$ cat src/rtl/lp_ser_link_ctrl.sv
// Startup sequencer and word-slot scheduler for the lp tree serializer.
// Brings the divider tree out of reset, locks a slot counter to div_clk_i, then issues one word per slot.
//
// state  | meaning
// IDLE   | link off, divider tree held in reset
// HOLD   | divider reset asserted for HOLD_CYCLES cycles
// SETTLE | divider released, waiting for the divided clocks to settle
// ALIGN  | waiting (bounded) for a div_clk_i rising edge to phase the slot counter
// RUN    | slot counter locked, one word loaded every WIDTH cycles

module lp_ser_link_ctrl #(
  parameter int unsigned      WIDTH         = 4,
  parameter int unsigned      SETTLE_CYCLES = 16,
  parameter logic [WIDTH-1:0] IDLE_WORD     = '0
) (
  input  logic             clk_i,
  input  logic             rst_i,
  input  logic             en_i,
  input  logic             err_clr_i,
  input  logic             div_clk_i,
  output logic             div_rst_o,
  input  logic [WIDTH-1:0] data_i,
  input  logic             valid_i,
  output logic             ready_o,
  output logic [WIDTH-1:0] word_o,
  output logic             load_o,
  output logic             locked_o,
  output logic             err_o
);

  localparam int unsigned HOLD_CYCLES  = 4;
  localparam int unsigned ALIGN_CYCLES = 2 * WIDTH;
  localparam int unsigned TMR_MAX_A    = (SETTLE_CYCLES > ALIGN_CYCLES) ? SETTLE_CYCLES : ALIGN_CYCLES;
  localparam int unsigned TMR_MAX      = (TMR_MAX_A > HOLD_CYCLES) ? TMR_MAX_A : HOLD_CYCLES;
  localparam int unsigned TMR_W        = $clog2(TMR_MAX);
  localparam int unsigned SLOT_W       = $clog2(WIDTH);

  localparam logic [TMR_W-1:0]  TMR_HOLD   = TMR_W'(HOLD_CYCLES - 1);
  localparam logic [TMR_W-1:0]  TMR_SETTLE = TMR_W'(SETTLE_CYCLES - 1);
  localparam logic [TMR_W-1:0]  TMR_ALIGN  = TMR_W'(ALIGN_CYCLES - 1);
  localparam logic [SLOT_W-1:0] SLOT_LAST  = SLOT_W'(WIDTH - 1);

  typedef enum logic [2:0] {
    ST_IDLE,
    ST_HOLD,
    ST_SETTLE,
    ST_ALIGN,
    ST_RUN
  } state_t;

  state_t             state_q, state_d;
  logic [SLOT_W-1:0]  slot_q, slot_d;
  logic [TMR_W-1:0]   tmr_q, tmr_d;
  logic               stop_q, stop_d;
  logic               div_q1, div_q2;
  logic               div_edge;
  logic               phase_err;
  logic               err_set;
  logic               err_q;
  logic               div_rst_q, load_q, locked_q;
  logic [WIDTH-1:0]   word_q;
  logic               load_d;
  logic               xfer;

  assign div_edge = div_q1 & ~div_q2;

  // Once en_i drops in RUN, stop_q keeps ready_o low until the link is back in IDLE.
  assign ready_o = (state_q == ST_RUN) && (slot_q == SLOT_LAST) && en_i && !stop_q;
  assign xfer    = valid_i & ready_o;

  assign phase_err = (slot_q == SLOT_LAST) ? ~div_edge : div_edge;

  always_comb begin
    state_d = state_q;
    slot_d  = '0;
    tmr_d   = (tmr_q != '0) ? tmr_q - TMR_W'(1) : tmr_q;
    stop_d  = 1'b0;
    err_set = 1'b0;
    case (state_q)
      ST_IDLE: begin
        if (en_i) begin
          state_d = ST_HOLD;
          tmr_d   = TMR_HOLD;
        end
      end
      ST_HOLD: begin
        if (!en_i) begin
          state_d = ST_IDLE;
        end else if (tmr_q == '0) begin
          state_d = ST_SETTLE;
          tmr_d   = TMR_SETTLE;
        end
      end
      ST_SETTLE: begin
        if (!en_i) begin
          state_d = ST_IDLE;
        end else if (tmr_q == '0) begin
          state_d = ST_ALIGN;
          tmr_d   = TMR_ALIGN;
        end
      end
      ST_ALIGN: begin
        if (!en_i) begin
          state_d = ST_IDLE;
        end else if (div_edge) begin
          state_d = ST_RUN;
        end else if (tmr_q == '0) begin
          state_d = ST_HOLD;
          tmr_d   = TMR_HOLD;
          err_set = 1'b1;
        end
      end
      ST_RUN: begin
        stop_d = stop_q | ~en_i;
        if (phase_err) begin
          state_d = ST_HOLD;
          tmr_d   = TMR_HOLD;
          err_set = 1'b1;
          stop_d  = 1'b0;
        end else if (stop_q && slot_q == '0) begin
          state_d = ST_IDLE;
          stop_d  = 1'b0;
        end else begin
          slot_d = slot_q + SLOT_W'(1);
        end
      end
      default: state_d = ST_IDLE;
    endcase
  end

  // Outputs are registered from the next-state decode so they line up with the state they describe.
  assign load_d = (state_d == ST_RUN) && (slot_d == '0);

  always_ff @(posedge clk_i or negedge rst_i) begin
    if (!rst_i) begin
      state_q   <= ST_IDLE;
      slot_q    <= '0;
      tmr_q     <= '0;
      stop_q    <= 1'b0;
      div_q1    <= 1'b0;
      div_q2    <= 1'b0;
      err_q     <= 1'b0;
      div_rst_q <= 1'b0;
      load_q    <= 1'b0;
      locked_q  <= 1'b0;
      word_q    <= IDLE_WORD;
    end else begin
      state_q   <= state_d;
      slot_q    <= slot_d;
      tmr_q     <= tmr_d;
      stop_q    <= stop_d;
      div_q1    <= div_clk_i;
      div_q2    <= div_q1;
      err_q     <= err_set | (err_q & ~err_clr_i);
      div_rst_q <= (state_d == ST_SETTLE) || (state_d == ST_ALIGN) || (state_d == ST_RUN);
      load_q    <= load_d;
      locked_q  <= (state_d == ST_RUN);
      if (load_d) begin
        word_q <= xfer ? data_i : IDLE_WORD;
      end
    end
  end

  assign div_rst_o = div_rst_q;
  assign load_o    = load_q;
  assign locked_o  = locked_q;
  assign err_o     = err_q;
  assign word_o    = word_q;

endmodule

$ cat config.mk
export PLATFORM = ihp-sg13g2
export DESIGN_NAME = lp_ser_link_ctrl
export DESIGN_NICKNAME = d
export VERILOG_FILES = /design/src/rtl/lp_ser_link_ctrl.sv
export SDC_FILE = /design/constraint.sdc
export NUM_CORES = 1
export LEC_CHECK = 0
export BUFFER_PORTS_ARGS = -buffer_cell sg13g2_buf_4
export CORE_AREA = 24 24 87 90
export DETAILED_ROUTE_END_ITERATION = 16
export DIE_AREA = 0 0 111 114
export PLACE_DENSITY_LB_ADDON = 0.12
export SYNTH_ARGS = -nofsm -noshare
export SYNTH_HDL_FRONTEND = slang
export SYNTH_SLANG_ARGS = --single-unit
$ cat constraint.sdc
create_clock -name clk_i -period 2.3 [get_ports clk_i]
set_clock_uncertainty 0.1 [all_clocks]
set_input_delay 0 -clock clk_i [delete_from_list [all_inputs] [get_ports clk_i]]
set_output_delay 0 -clock clk_i [all_outputs]
set_load 0.01 [all_outputs]
Yosys cells after proc, flatten, opt, wreduce, memory -nomap -nowiden
Index checks and enable logic that the tools add are counted.
W data, S select, Z words.

cells by class
  $add $sub $neg = 2
  equal/unequal tests = 8
  muxes and demuxes = 35
  bitwise gates (word level) = 9
  reductions and logical operators = 13

operators by type and width
  kind                   count
  $mux W4                11
  $mux W3                10
  $pmux W4 S5            1
  $pmux W3 S5            1
  $eq A3 B2 Y1 const B   4
  $mux W1                8
  $eq A3 B3 Y1 const B   2
  $mux W2                3
  $logic_and A1 B1 Y1    5
  $logic_not A2 Y1       2
  $logic_not A4 Y1       1
  $not A1 Y1             4
  $reduce_bool A4 Y1     1
  $sub A4 B1 Y4 const B  1
  $and A1 B1 Y1          3
  $eq A3 B1 Y1 const B   1
  $logic_not A3 Y1       1
  $add A2 B1 Y2 const B  1
  $eq A2 B2 Y1 const B   1
  $logic_or A1 B1 Y1     2
  $or A1 B1 Y1           2
  $pmux W1 S2            1
  $logic_not A1 Y1       1

storage, ports and cells
  flip-flop bits (word level) = 20
  input bits = 10
  output and inout bits = 9

Longest topological paths before layout
Gate-level depths: netlist (run 1).

  depth in word-level cells = 9
  mapped depth = 5

Worst setup path before layout (run 1)
No wires, ideal clock.

  path type = register -> register
  start = reg state_q[1]
  end = reg word_q[0], in the netlist word_o[0]
  setup time = 0.128 ns
  arrival = 0.758 ns
  data required time = 2.072 ns
  slack = 1.314 ns
  cell stages (with the launch flop) = 5
  buffers on the path = 0
  cells stage by stage = dfrbpq_1 or2_1 nor4_2 nand3_1 o21ai_1

between the ends
  cells in the longest elaborated chain, start to end = 6

ends and longest elaborated chain
  element                           line  text
  start, declared                   51    state_t state_q, state_d;
  start signal, assigned            148   state_q <= state_d;
  $eq A3 B3 Y1                      68    assign ready_o = (state_q == ST_RUN) && (slot_q == SLOT_LAST) && en_i && !stop_q;
  $logic_and A1 B1 Y1 (3 in a row)  68
  via ready_o                       24    output logic ready_o,
  $and A1 B1 Y1                     69    assign xfer = valid_i & ready_o;
  $mux W4                           159   word_q <= xfer ? data_i : IDLE_WORD;
  end signal, assigned              159
  end, declared                     61    logic [WIDTH-1:0] word_q;

The timed path passes the listed nets, and every way through them passes these cells.
A chain may end at the register's enable or synchronous reset.

Worst setup path in the final report (run 1)
  start = reg state_q[2]
  end = reg word_q[3], in the netlist word_o[3]

between the ends
  cells in the longest elaborated chain, start to end = 6

ends and longest elaborated chain
  element                                                    line
  $mux W3 / $eq A3 B3 Y1 (equally long branches)             107, 68, 79
  $mux W3 / $logic_and A1 B1 Y1 (equally long branches)      105, 68
  $mux W3 / $logic_and A1 B1 Y1 (equally long branches)      103, 68
  $pmux W3 S5 / $logic_and A1 B1 Y1 (equally long branches)  79, 68
  $eq A3 B3 Y1 / $and A1 B1 Y1 (equally long branches)       132, 69
  $logic_and A1 B1 Y1 / $mux W4 (equally long branches)      132, 159

Parallel ways exist; a longest one is shown, timed or not.

==> results.py, run 1 <==
metrics = {
    "global_route": {
        "grt_pass1_wl_um": 4990,
        "grt_pass1_vias": 822,
        "grt_max_degree": 9,
        "grt-ovfl-total": 0,
        "grt_antenna_before_repair": 0,
        "track_usage": 0.0378,
    },
    "min_path": {
        "whs_path_depth": 0,
        "holdPathEnd": "div_q2",
        "hold_class": "reg2reg",
        "holdCritStartpoint": "div_q1",
    },
    "yosys": {
        "synth_top_area_frac": 0.559,
        "synth_compound_area_frac": 0.130,
        "synthSimpleGateAreaFrac": 0.251,
        "syn_nets": 103,
        "synth_xor_xnor_area_share": 0.0349,
        "synth_area_leaders": "dfrbpq_1, o21ai_1, a21oi_1",
        "synthMuxAreaShare": 0,
        "synth_cells": 93,
        "netlist-cell-type-count": 28,
        "synth_area_um2": 1660,
        "seq_area_frac_synth": 0.559,
        "yosys_register_bits": 19,
        "ys_warn_count": 1,
        "synth_comb_area_leader": "simple AND/OR/NAND/NOR gates",
        "syn_area_per_cell_um2": 17.9,
        "yosysTopAreaCell": "dfrbpq_1",
    },
    "clock_tree": {
        "clkTransAtPathRegs_ns": 0.06,
        "cts_root_buf": "buf_2",
        "cts_sinks": 19,
        "clk_latency_ns": 0.19,
        "cts_buffers": 5,
        "cts_tree": "done",
        "cts_setup_buffers": 0,
        "cts.repair.resized": 0,
        "clock_path_buffers": 2,
        "cts_hold_buf": 12,
        "htree_levels": 2,
    },
    "drt": {
        "via_per_inst": 5.96,
        "routedWlPerCell_um": 23.0,
        "drt_wl_total_um": 3020,
        "drtIter0Drc": 67,
        "via_count": 781,
        "final_antenna_net_count": 0,
        "first_pass_iters": 4,
        "wl_metal4_um": 36,
        "wl_metal2_um": 1520,
        "dr_wl_metal3_um": 1460,
        "drc_errors": 0,
    },
    "floorplan": {
        "rows": 16,
        "die-height_um": 114,
        "initial_core_util": 0.438,
        "core_um2": 3800,
        "ios": 19,
        "die_area_um2": 12700,
        "die_width_um": 111,
        "taps": 0,
    },
    "worst_setup_path": {
        "path_max_fanout": 6,
        "cp.required_ns": 2.26,
        "r2r_cells": 6,
        "r2r_end": "word_o[3]",
        "path_class": "reg2reg",
        "r2r-start": "state_q[2]",
        "start_kind": "flip-flop",
        "arrival_ns": 1.44,
        "rrSetupSlack_ns": 0.82,
        "cp-end-kind": "flip-flop",
    },
    "timing": {
        "clock.fmax_mhz": 677,
        "hold_ws_ns": 0.136,
        "finalHoldViolCount": 0,
        "tightest_slew_ns": 0.259,
        "fin_crit_ns": 1.48,
        "relSlewSlack": 0.897,
        "fin_ws_ns": 0.822,
        "rsz0062_at_grt": "false",
        "fin_tns_setup_ns": 0,
        "timing.final.crit_share": 0.643,
        "setup-violations-final": 0,
        "drv_fanout": 0,
        "finalMaxSlewViolations": 0,
    },
    "power": {
        "cellPowerDensity_nw_per_um2": 387,
        "leakagePower_uw": 0.115,
        "peakVddDrop_v": 0.00530,
    },
    "final_layout": {
        "syn_to_final_growth_pct": 31.3,
        "nNetsFinal": 142,
        "fin_cells": 131,
        "num_antenna_cells": 0,
        "fillers": 207,
        "drive_gt1_frac": 0.221,
        "finalInstanceArea_um2": 2180,
    },
    "placed_design": {
        "io_buffers": 18,
        "placed_cells": 113,
        "dp_slack_ns": 1.23,
        "gp_congestion": 0.520,
        "placed_cell_area_um2": 1940,
        "hpwl_um": 2210,
    },
    "status": {
        "outcome": "complete, no violations",
    },
    "flow_run": {
        "maxCapViolations": 0,
    },
}
sequential cells by signal (all words and copies together), names as in the netlist:
name / count
tmr_q: 4
word_o: 4
state_q: 3
slot_q: 2
div_q1: 1
div_q2: 1
div_rst_o: 1
err_o: 1
load_o: 1
stop_q: 1
worst max path at each step:
stage / start / to / depth (start not counted)
finish: state_q[2] / word_o[3] / 6
global route: state_q[1] / word_o[3] / 5
CTS: state_q[1] / word_o[1] / 5
detailed placement: state_q[1] / word_o[1] / 4
global placement: state_q[1] / word_o[1] / 4
floorplan: state_q[1] / word_o[0] / 4
routing by layer:
| metal | vias up | GRT usage | share of wire |
|---|---|---|---|
| Metal5 | - | 0 | 0 |
| Metal4 | 0 | 0 | 0.012 |
| Metal3 | 16 | 0.0637 | 0.48 |
| Metal2 | 349 | 0.0910 | 0.50 |
| Metal1 | 416 | - | - |
where the power goes:
group | internal, uW | total, uW | switching [uW]
clock | 44.4 | 114 | 69.0
combinational | 89.8 | 169 | 79.5
sequential | 523 | 563 | 40.1
stage by stage:
| step | util | total power [uW] |
|---|---|---|
| final | 0.574 | 846 |
| after global routing | 0.574 | 895 |
| after CTS | 0.574 | 852 |
| after detailed placement | 0.510 | 732 |
| after global placement | 0.510 | 731 |
| after floorplan | - | 682 |
cells in the mapped netlist:
library cell / number
and3_1: 1
nand2b_2: 1
a21oi_1: 5
nor3_1: 2
dfrbpq_1: 19
xor2_1: 2
nor2b_1: 4
nand2_2: 1
nor4_1: 2
nand2_1: 4
o21ai_1: 13
inv_1: 6
nor4_2: 1
nor2_1: 2
nor2b_2: 1
or2_1: 1
nand2b_1: 4
and2_1: 4
xnor2_1: 2
or4_1: 2
nor2_2: 1
buf_2: 1
nand3_1: 5
or3_1: 1
a21oi_2: 1
a21o_1: 3
nand4_1: 3
nand3b_1: 1
worst max-delay path: stages (launching register included):
cell           delay, ns
dfrbpq_1            0.21
buf_1               0.14
inv_1               0.06
nor4_2              0.26
nand3_1             0.12
dlygate4sd3_1       0.41
o21ai_1             0.05
layout by cell type, fill, tap and decap left out:
cell type	netlist	routed
nor4_1	2	2
nor2b_2	1	1
xor2_1	2	2
nand2_1	4	4
nand2b_2	1	1
a21oi_2	1	1
buf_2	1	5
buf_4	0	18
a21o_1	3	3
nand3_1	5	5
dfrbpq_1	19	19
nor2b_1	4	4
dlygate4sd3_1	0	12
nor3_1	2	2
o21ai_1	13	13
or3_1	1	1
nor2_1	2	2
and3_1	1	1
nor2_2	1	1
nand2_2	1	1
or4_1	2	2
nand4_1	3	3
nand2b_1	4	4
a21oi_1	5	5
xnor2_1	2	2
nand3b_1	1	1
or2_1	1	1
inv_1	6	7
and2_1	4	4
nor4_2	1	1
buf_1	0	3
kinds of logic (layout without fill, tap and decap cells):
| family | after synthesis | after routing |
|---|---|---|
| buffers and inverters | 7 | 45 |
| XOR/XNOR | 4 | 4 |
| AO/OA/AOI/OAI | 22 | 22 |
| AND/OR/NAND/NOR | 41 | 41 |
| flip-flops | 19 | 19 |
layout make-up:
class / instances / area (um2) / area share
sequential: 19 / 931 / 0.426
multi-input combinational: 67 / 691 / 0.316
timing repair buffer: 33 / 479 / 0.219
clock buffer: 5 / 45.4 / 0.0208
inverter: 6 / 32.7 / 0.0150
clock inverter: 1 / 5.44 / 0.00249
Note: power is estimated with default switching activity, not from simulation.
==> run 2: changes to the inputs <==
ABC_AREA = 1   (was not set)
clock period = 1.3 ns   (was 2.3 ns; I/O delays follow)
==> results.py, run 2 <==
metrics = {
    "placed_design": {
        "dp_slack_ns": 0.141,
        "io_buffers": 18,
        "hpwl_um": 2320,
        "placed_cells": 125,
        "gp_congestion": 0.487,
    },
    "yosys": {
        "synthFlopType": "dfrbpq_1",
        "synth_top_area_frac": 0.551,
        "netlist-cell-type-count": 24,
        "yosysTopAreaCell": "dfrbpq_1",
        "ys_warn_count": 1,
        "syn_area_per_cell_um2": 16.2,
        "synth_area_leaders": "dfrbpq_1, nand2_1, nand3_1",
        "synth_common_cells": "dfrbpq_1, nand2_1, inv_1, nand3_1",
        "synth_area_um2": 1690,
        "synth_cells": 104,
        "yosys_register_bits": 19,
        "syn_nets": 114,
        "seq_area_frac_synth": 0.551,
    },
    "final_layout": {
        "num_antenna_cells": 0,
        "drive_gt1_frac": 0.266,
        "syn_to_final_growth_pct": 27.6,
        "final_common_cell": "nand2_1",
        "layout_common_cells": "nand2_1, dfrbpq_1, buf_4, inv_1, nand3_1",
        "final_core_util": 0.567,
        "fin_cells": 139,
        "nNetsFinal": 150,
    },
    "timing": {
        "finalHoldViolCount": 0,
        "setup-violations-final": 0,
        "relSlewSlack": 0.910,
        "tightest_slew_ns": 0.225,
        "fin_tns_setup_ns": 0,
        "rsz0062_at_grt": "false",
        "fin_crit_ns": 1.15,
        "drv_fanout": 0,
        "finalMaxSlewViolations": 0,
        "fin_ws_ns": 0.154,
        "timing.final.crit_share": 0.882,
        "clock.fmax_mhz": 872,
    },
    "global_route": {
        "grt_pass1_vias": 821,
        "track_usage": 0.0378,
        "grt-ovfl-total": 0,
        "grt_max_degree": 9,
        "grt_pass1_wl_um": 4980,
        "grt_antenna_before_repair": 0,
    },
    "power": {
        "combPwrFrac": 0.185,
        "seq_power_share": 0.672,
        "cellPowerDensity_nw_per_um2": 647,
        "peakVddDrop_v": 0.00406,
        "internal_power_uw": 1090,
        "finalPower_uw": 1400,
        "p_clk_frac": 0.143,
        "p_sw_uw": 304,
        "leakagePower_uw": 0.115,
        "switching_share": 0.218,
    },
    "floorplan": {
        "die_area_um2": 12700,
        "ios": 19,
        "die-height_um": 114,
        "taps": 0,
        "die_width_um": 111,
        "core_um2": 3800,
        "initial_core_util": 0.444,
        "rows": 16,
    },
    "worst_setup_path": {
        "path_max_fanout": 5,
        "path_class": "in2reg",
        "start_kind": "primary input",
        "r2r_cells": 7,
        "cpPeakStageDelay_ns": 0.35,
        "r2r_end": "word_o[3]",
        "crit_slowest_cell": "dlygate4sd3_1",
        "r2r-start": "slot_q[0]",
        "crit_family": "simple AND/OR/NAND/NOR gates",
        "cp_num_buf_inv": 3,
        "arrival_ns": 1.12,
        "rrSetupSlack_ns": 0.16,
        "cp.required_ns": 1.27,
        "crit_chain": "dlygate4sd3_1 -> buf_4 -> inv_1 -> nor2_1 -> nand4_1 -> nor2b_1 -> nand3_1 -> nand2_1",
        "cp-end-kind": "flip-flop",
    },
    "drt": {
        "final_antenna_net_count": 0,
        "via_per_inst": 5.58,
        "first_pass_iters": 4,
        "drt_wl_total_um": 2990,
        "drc_errors": 0,
        "routedWlPerCell_um": 21.5,
        "via_count": 776,
        "drtIter0Drc": 59,
    },
    "min_path": {
        "holdPathEnd": "word_o[3]",
        "hold_class": "in2reg",
        "whs_path_depth": 5,
        "holdCritStartpoint": "valid_i",
    },
    "clock_tree": {
        "htree_levels": 2,
        "cts_root_buf": "buf_2",
        "clkTransAtPathRegs_ns": 0.05,
        "cts_tree": "done",
        "cts_setup_buffers": 0,
        "clock_path_buffers": 2,
        "cts_sinks": 19,
        "clk_latency_ns": 0.19,
        "cts_buffers": 5,
    },
    "flow_run": {
        "maxCapViolations": 0,
    },
    "status": {
        "outcome": "complete, no violations",
    },
}
## run 2: changes by cell type after synthesis, sizes merged, moves of 2 or more
cell,before,now
nand2,5,24
o21ai,13,4
inv,6,13
nand3,5,10
nor2,3,8
a21oi,6,3
and2,4,1
nand2b,5,2
nor3,2,4
or4,2,0
## run 2: worst register-to-register path, stage delays in order, from the launching register on
cell	delay, ns
dfrbpq_1	0.22
nand2_1	0.11
xnor2_1	0.16
or2_1	0.13
nand2_2	0.12
nand2_2	0.09
nand2_1	0.06
nand2_1	0.03
## run 2: metrics by stage
stage | hold slack [ns] | area [um2]
after floorplan | -0.0678 | 1690
after global placement | -0.00769 | 1970
after detailed placement | -0.00728 | 1970
after CTS | 0.00947 | 2150
after global routing | 0.00853 | 2160
final | 0.00958 | 2160
## run 2: per-layer routing
layer | global-route usage | wire length (um)
Metal4 | 0 | 65
Metal3 | 0.0617 | 1350
Metal5 | 0 | 0
Metal2 | 0.0937 | 1570
## run 2: power by group through the flow
stage	Sequential (uW)	Clock (uW)	Combinational [uW]
finish	938	200	257
global placement	950	0	241
detailed placement	951	0	240
CTS	938	207	258
floorplan	944	0	171
global route	944	237	292
## run 2: timing repair
| item | 4_1_cts | 5_1_grt |
|---|---|---|
| resized for setup | 0 | 1 |
| hold buffers | 8 | 0 |
| setup endpoints to repair | 0 | 2 |
| hold endpoints to repair | 12 | 0 |
## run 2: layout make-up
class                   count  area, um2
multi-input cells          72        684
clock buffers               5       45.4
fillers                   217       1650
inverters                  13       74.4
repair buffers             29        414
clock inverters             1       5.44
flip-flops and latches     19        933
## run 2: worst max-delay path by stage
stage               startpoint        end  slack, ns  cells past startpoint
finish                    en_i  word_o[2]       0.15                      8
global placement    state_q[2]  word_o[3]       0.17                      8
CTS                 state_q[2]  word_o[3]       0.13                      8
floorplan           state_q[2]  word_o[0]       0.26                      8
detailed placement  state_q[2]  word_o[1]       0.14                      8
global route         slot_q[0]  word_o[0]       0.03                      7
## run 2: kinds of logic (layout without fill, tap and decap cells)
family                 count (synthesis)  after routing  share of synthesized area
buffers and inverters                 13             48                     0.0440
AND/OR/NAND/NOR                       59             59                      0.320
flip-flops                            19             19                      0.551
AO/OA/AOI/OAI                         11             11                     0.0676
XOR/XNOR                               2              2                     0.0172
==> run 3: changes to the inputs <==
GPL_TIMING_DRIVEN = 0   (was not set)
==> results.py, run 3 (synthesized netlist as in run 2, its figures left out) <==
metrics = {
    "worst_setup_path": {
        "startpoint": "en_i",
        "path_class": "in2reg",
        "path_max_fanout": 5,
        "cp.required_ns": 1.28,
        "arrival_ns": 1.16,
        "r2r-start": "state_q[1]",
        "r2r_end": "word_o[2]",
        "rrSetupSlack_ns": 0.16,
        "crit_path_end": "word_o[2]",
        "r2r_cells": 7,
        "cp-end-kind": "flip-flop",
        "start_kind": "primary input",
    },
    "flow_run": {
        "maxCapViolations": 0,
    },
    "power": {
        "peakVddDrop_v": 0.00413,
        "p_clk_frac": 0.142,
        "cellPowerDensity_nw_per_um2": 655,
        "combPwrFrac": 0.194,
        "p_sw_uw": 315,
        "leakagePower_uw": 0.115,
        "seq_power_share": 0.665,
        "internal_power_uw": 1090,
        "switching_share": 0.223,
    },
    "clock_tree": {
        "cts_root_buf": "buf_2",
        "cts_sinks": 19,
        "cts_buffers": 5,
        "clock_path_buffers": 2,
        "htree_levels": 2,
        "clkTransAtPathRegs_ns": 0.06,
        "cts_tree": "done",
        "clk_latency_ns": 0.19,
    },
    "global_route": {
        "grt_pass1_vias": 829,
        "grt_antenna_before_repair": 0,
        "track_usage": 0.0378,
        "grt_pass1_wl_um": 5060,
        "grt_max_degree": 9,
        "grt-ovfl-total": 0,
    },
    "timing": {
        "fin_tns_setup_ns": 0,
        "fin_crit_ns": 1.18,
        "finalHoldViolCount": 0,
        "drv_fanout": 0,
        "clock.fmax_mhz": 847,
        "fin_ws_ns": 0.120,
        "setup-violations-final": 0,
        "rsz0062_at_grt": "false",
        "relSlewSlack": 0.900,
        "tightest_slew_ns": 0.250,
        "timing.final.crit_share": 0.908,
        "finalMaxSlewViolations": 0,
    },
    "floorplan": {
        "core_um2": 3800,
        "die_width_um": 111,
        "die_area_um2": 12700,
        "taps": 0,
        "initial_core_util": 0.444,
        "die-height_um": 114,
        "rows": 16,
        "ios": 19,
    },
    "drt": {
        "dr_wl_metal3_um": 1420,
        "first_pass_iters": 4,
        "final_antenna_net_count": 0,
        "routedWlPerCell_um": 21.9,
        "drt_wl_total_um": 3070,
        "drc_errors": 0,
        "wl_metal4_um": 63,
        "drtIter0Drc": 48,
        "wl_metal2_um": 1580,
        "via_per_inst": 5.59,
        "via_count": 783,
    },
    "final_layout": {
        "num_antenna_cells": 0,
        "drive_gt1_frac": 0.264,
        "final_common_cell": "nand2_1",
        "nNetsFinal": 151,
        "syn_to_final_growth_pct": 27.5,
        "layout_common_cells": "nand2_1, dfrbpq_1, buf_4, inv_1, nand3_1",
    },
    "placed_design": {
        "io_buffers": 18,
        "hpwl_um": 2340,
        "gp_congestion": 0.489,
        "dp_slack_ns": 0.121,
    },
    "min_path": {
        "hold_class": "in2reg",
    },
    "status": {
        "outcome": "complete, no violations",
    },
}
[run 3: cell types whose count changed in the layout (fill, tap and decap cells not counted), sizes merged]
cell	change
dlygate4sd3	-1
buf	+2
[run 3: how the worst min path moves through the flow]
stage	startpoint	endpoint	slack, ns	cells past startpoint
after global routing	valid_i	word_o[3]	0.03	5
final	valid_i	word_o[1]	0.02	5
after global placement	div_clk_i	div_q1	-0.008	1
after floorplan	div_clk_i	div_q1	-0.07	0
after detailed placement	div_clk_i	div_q1	-0.008	1
after CTS	valid_i	word_o[1]	0.02	5
[run 3: metal layers]
layer	GRT usage	vias up	part of all wire
Metal1	-	431	-
Metal2	0.0976	335	0.52
Metal3	0.0588	17	0.46
Metal4	0	0	0.021
Metal5	0	-	0
[run 3: critical path, cell delays in order]
cell,delay (ns)
dlygate4sd3_1,0.35
buf_4,0.10
inv_1,0.08
nor2_1,0.10
nand4_1,0.26
nor2b_1,0.11
nand3_1,0.10
nand2_1,0.05
[run 3: power groups by stage]
stage / registers (uW) / clock network, uW / logic [uW]
2_1_floorplan: 944 / 0 / 171
3_3_place_gp: 949 / 0 / 233
3_5_place_dp: 950 / 0 / 240
4_1_cts: 936 / 206 / 261
5_1_grt: 942 / 232 / 305
6_report: 937 / 200 / 273
[run 3: timing repair]
action                                 CTS  global route
gates resized for setup                  0             1
endpoints found under the hold margin    9             0
setup endpoints to repair                0             6
hold buffers                             7             0
setup buffers                            0             2
[run 3: cell type report]
type / count / area [um2]
flip-flops and latches: 19 / 933
clock inverters: 1 / 5.44
repair buffers: 30 / 412
multi-input cells: 72 / 684
clock buffers: 5 / 45.4
fillers: 213 / 1650
inverters: 13 / 74.4
[run 3: metrics by stage]
step,hold slack (ns),instance area (um2),utilization,power (uW),instances
floorplan,-0.0678,1690,-,1110,104
global placement,-0.00760,1950,0.513,1180,122
detailed placement,-0.00767,1970,0.519,1190,125
CTS,0.0152,2140,0.562,1400,138
global route,0.0322,2150,0.566,1480,140
finish,0.0158,2150,0.566,1410,140
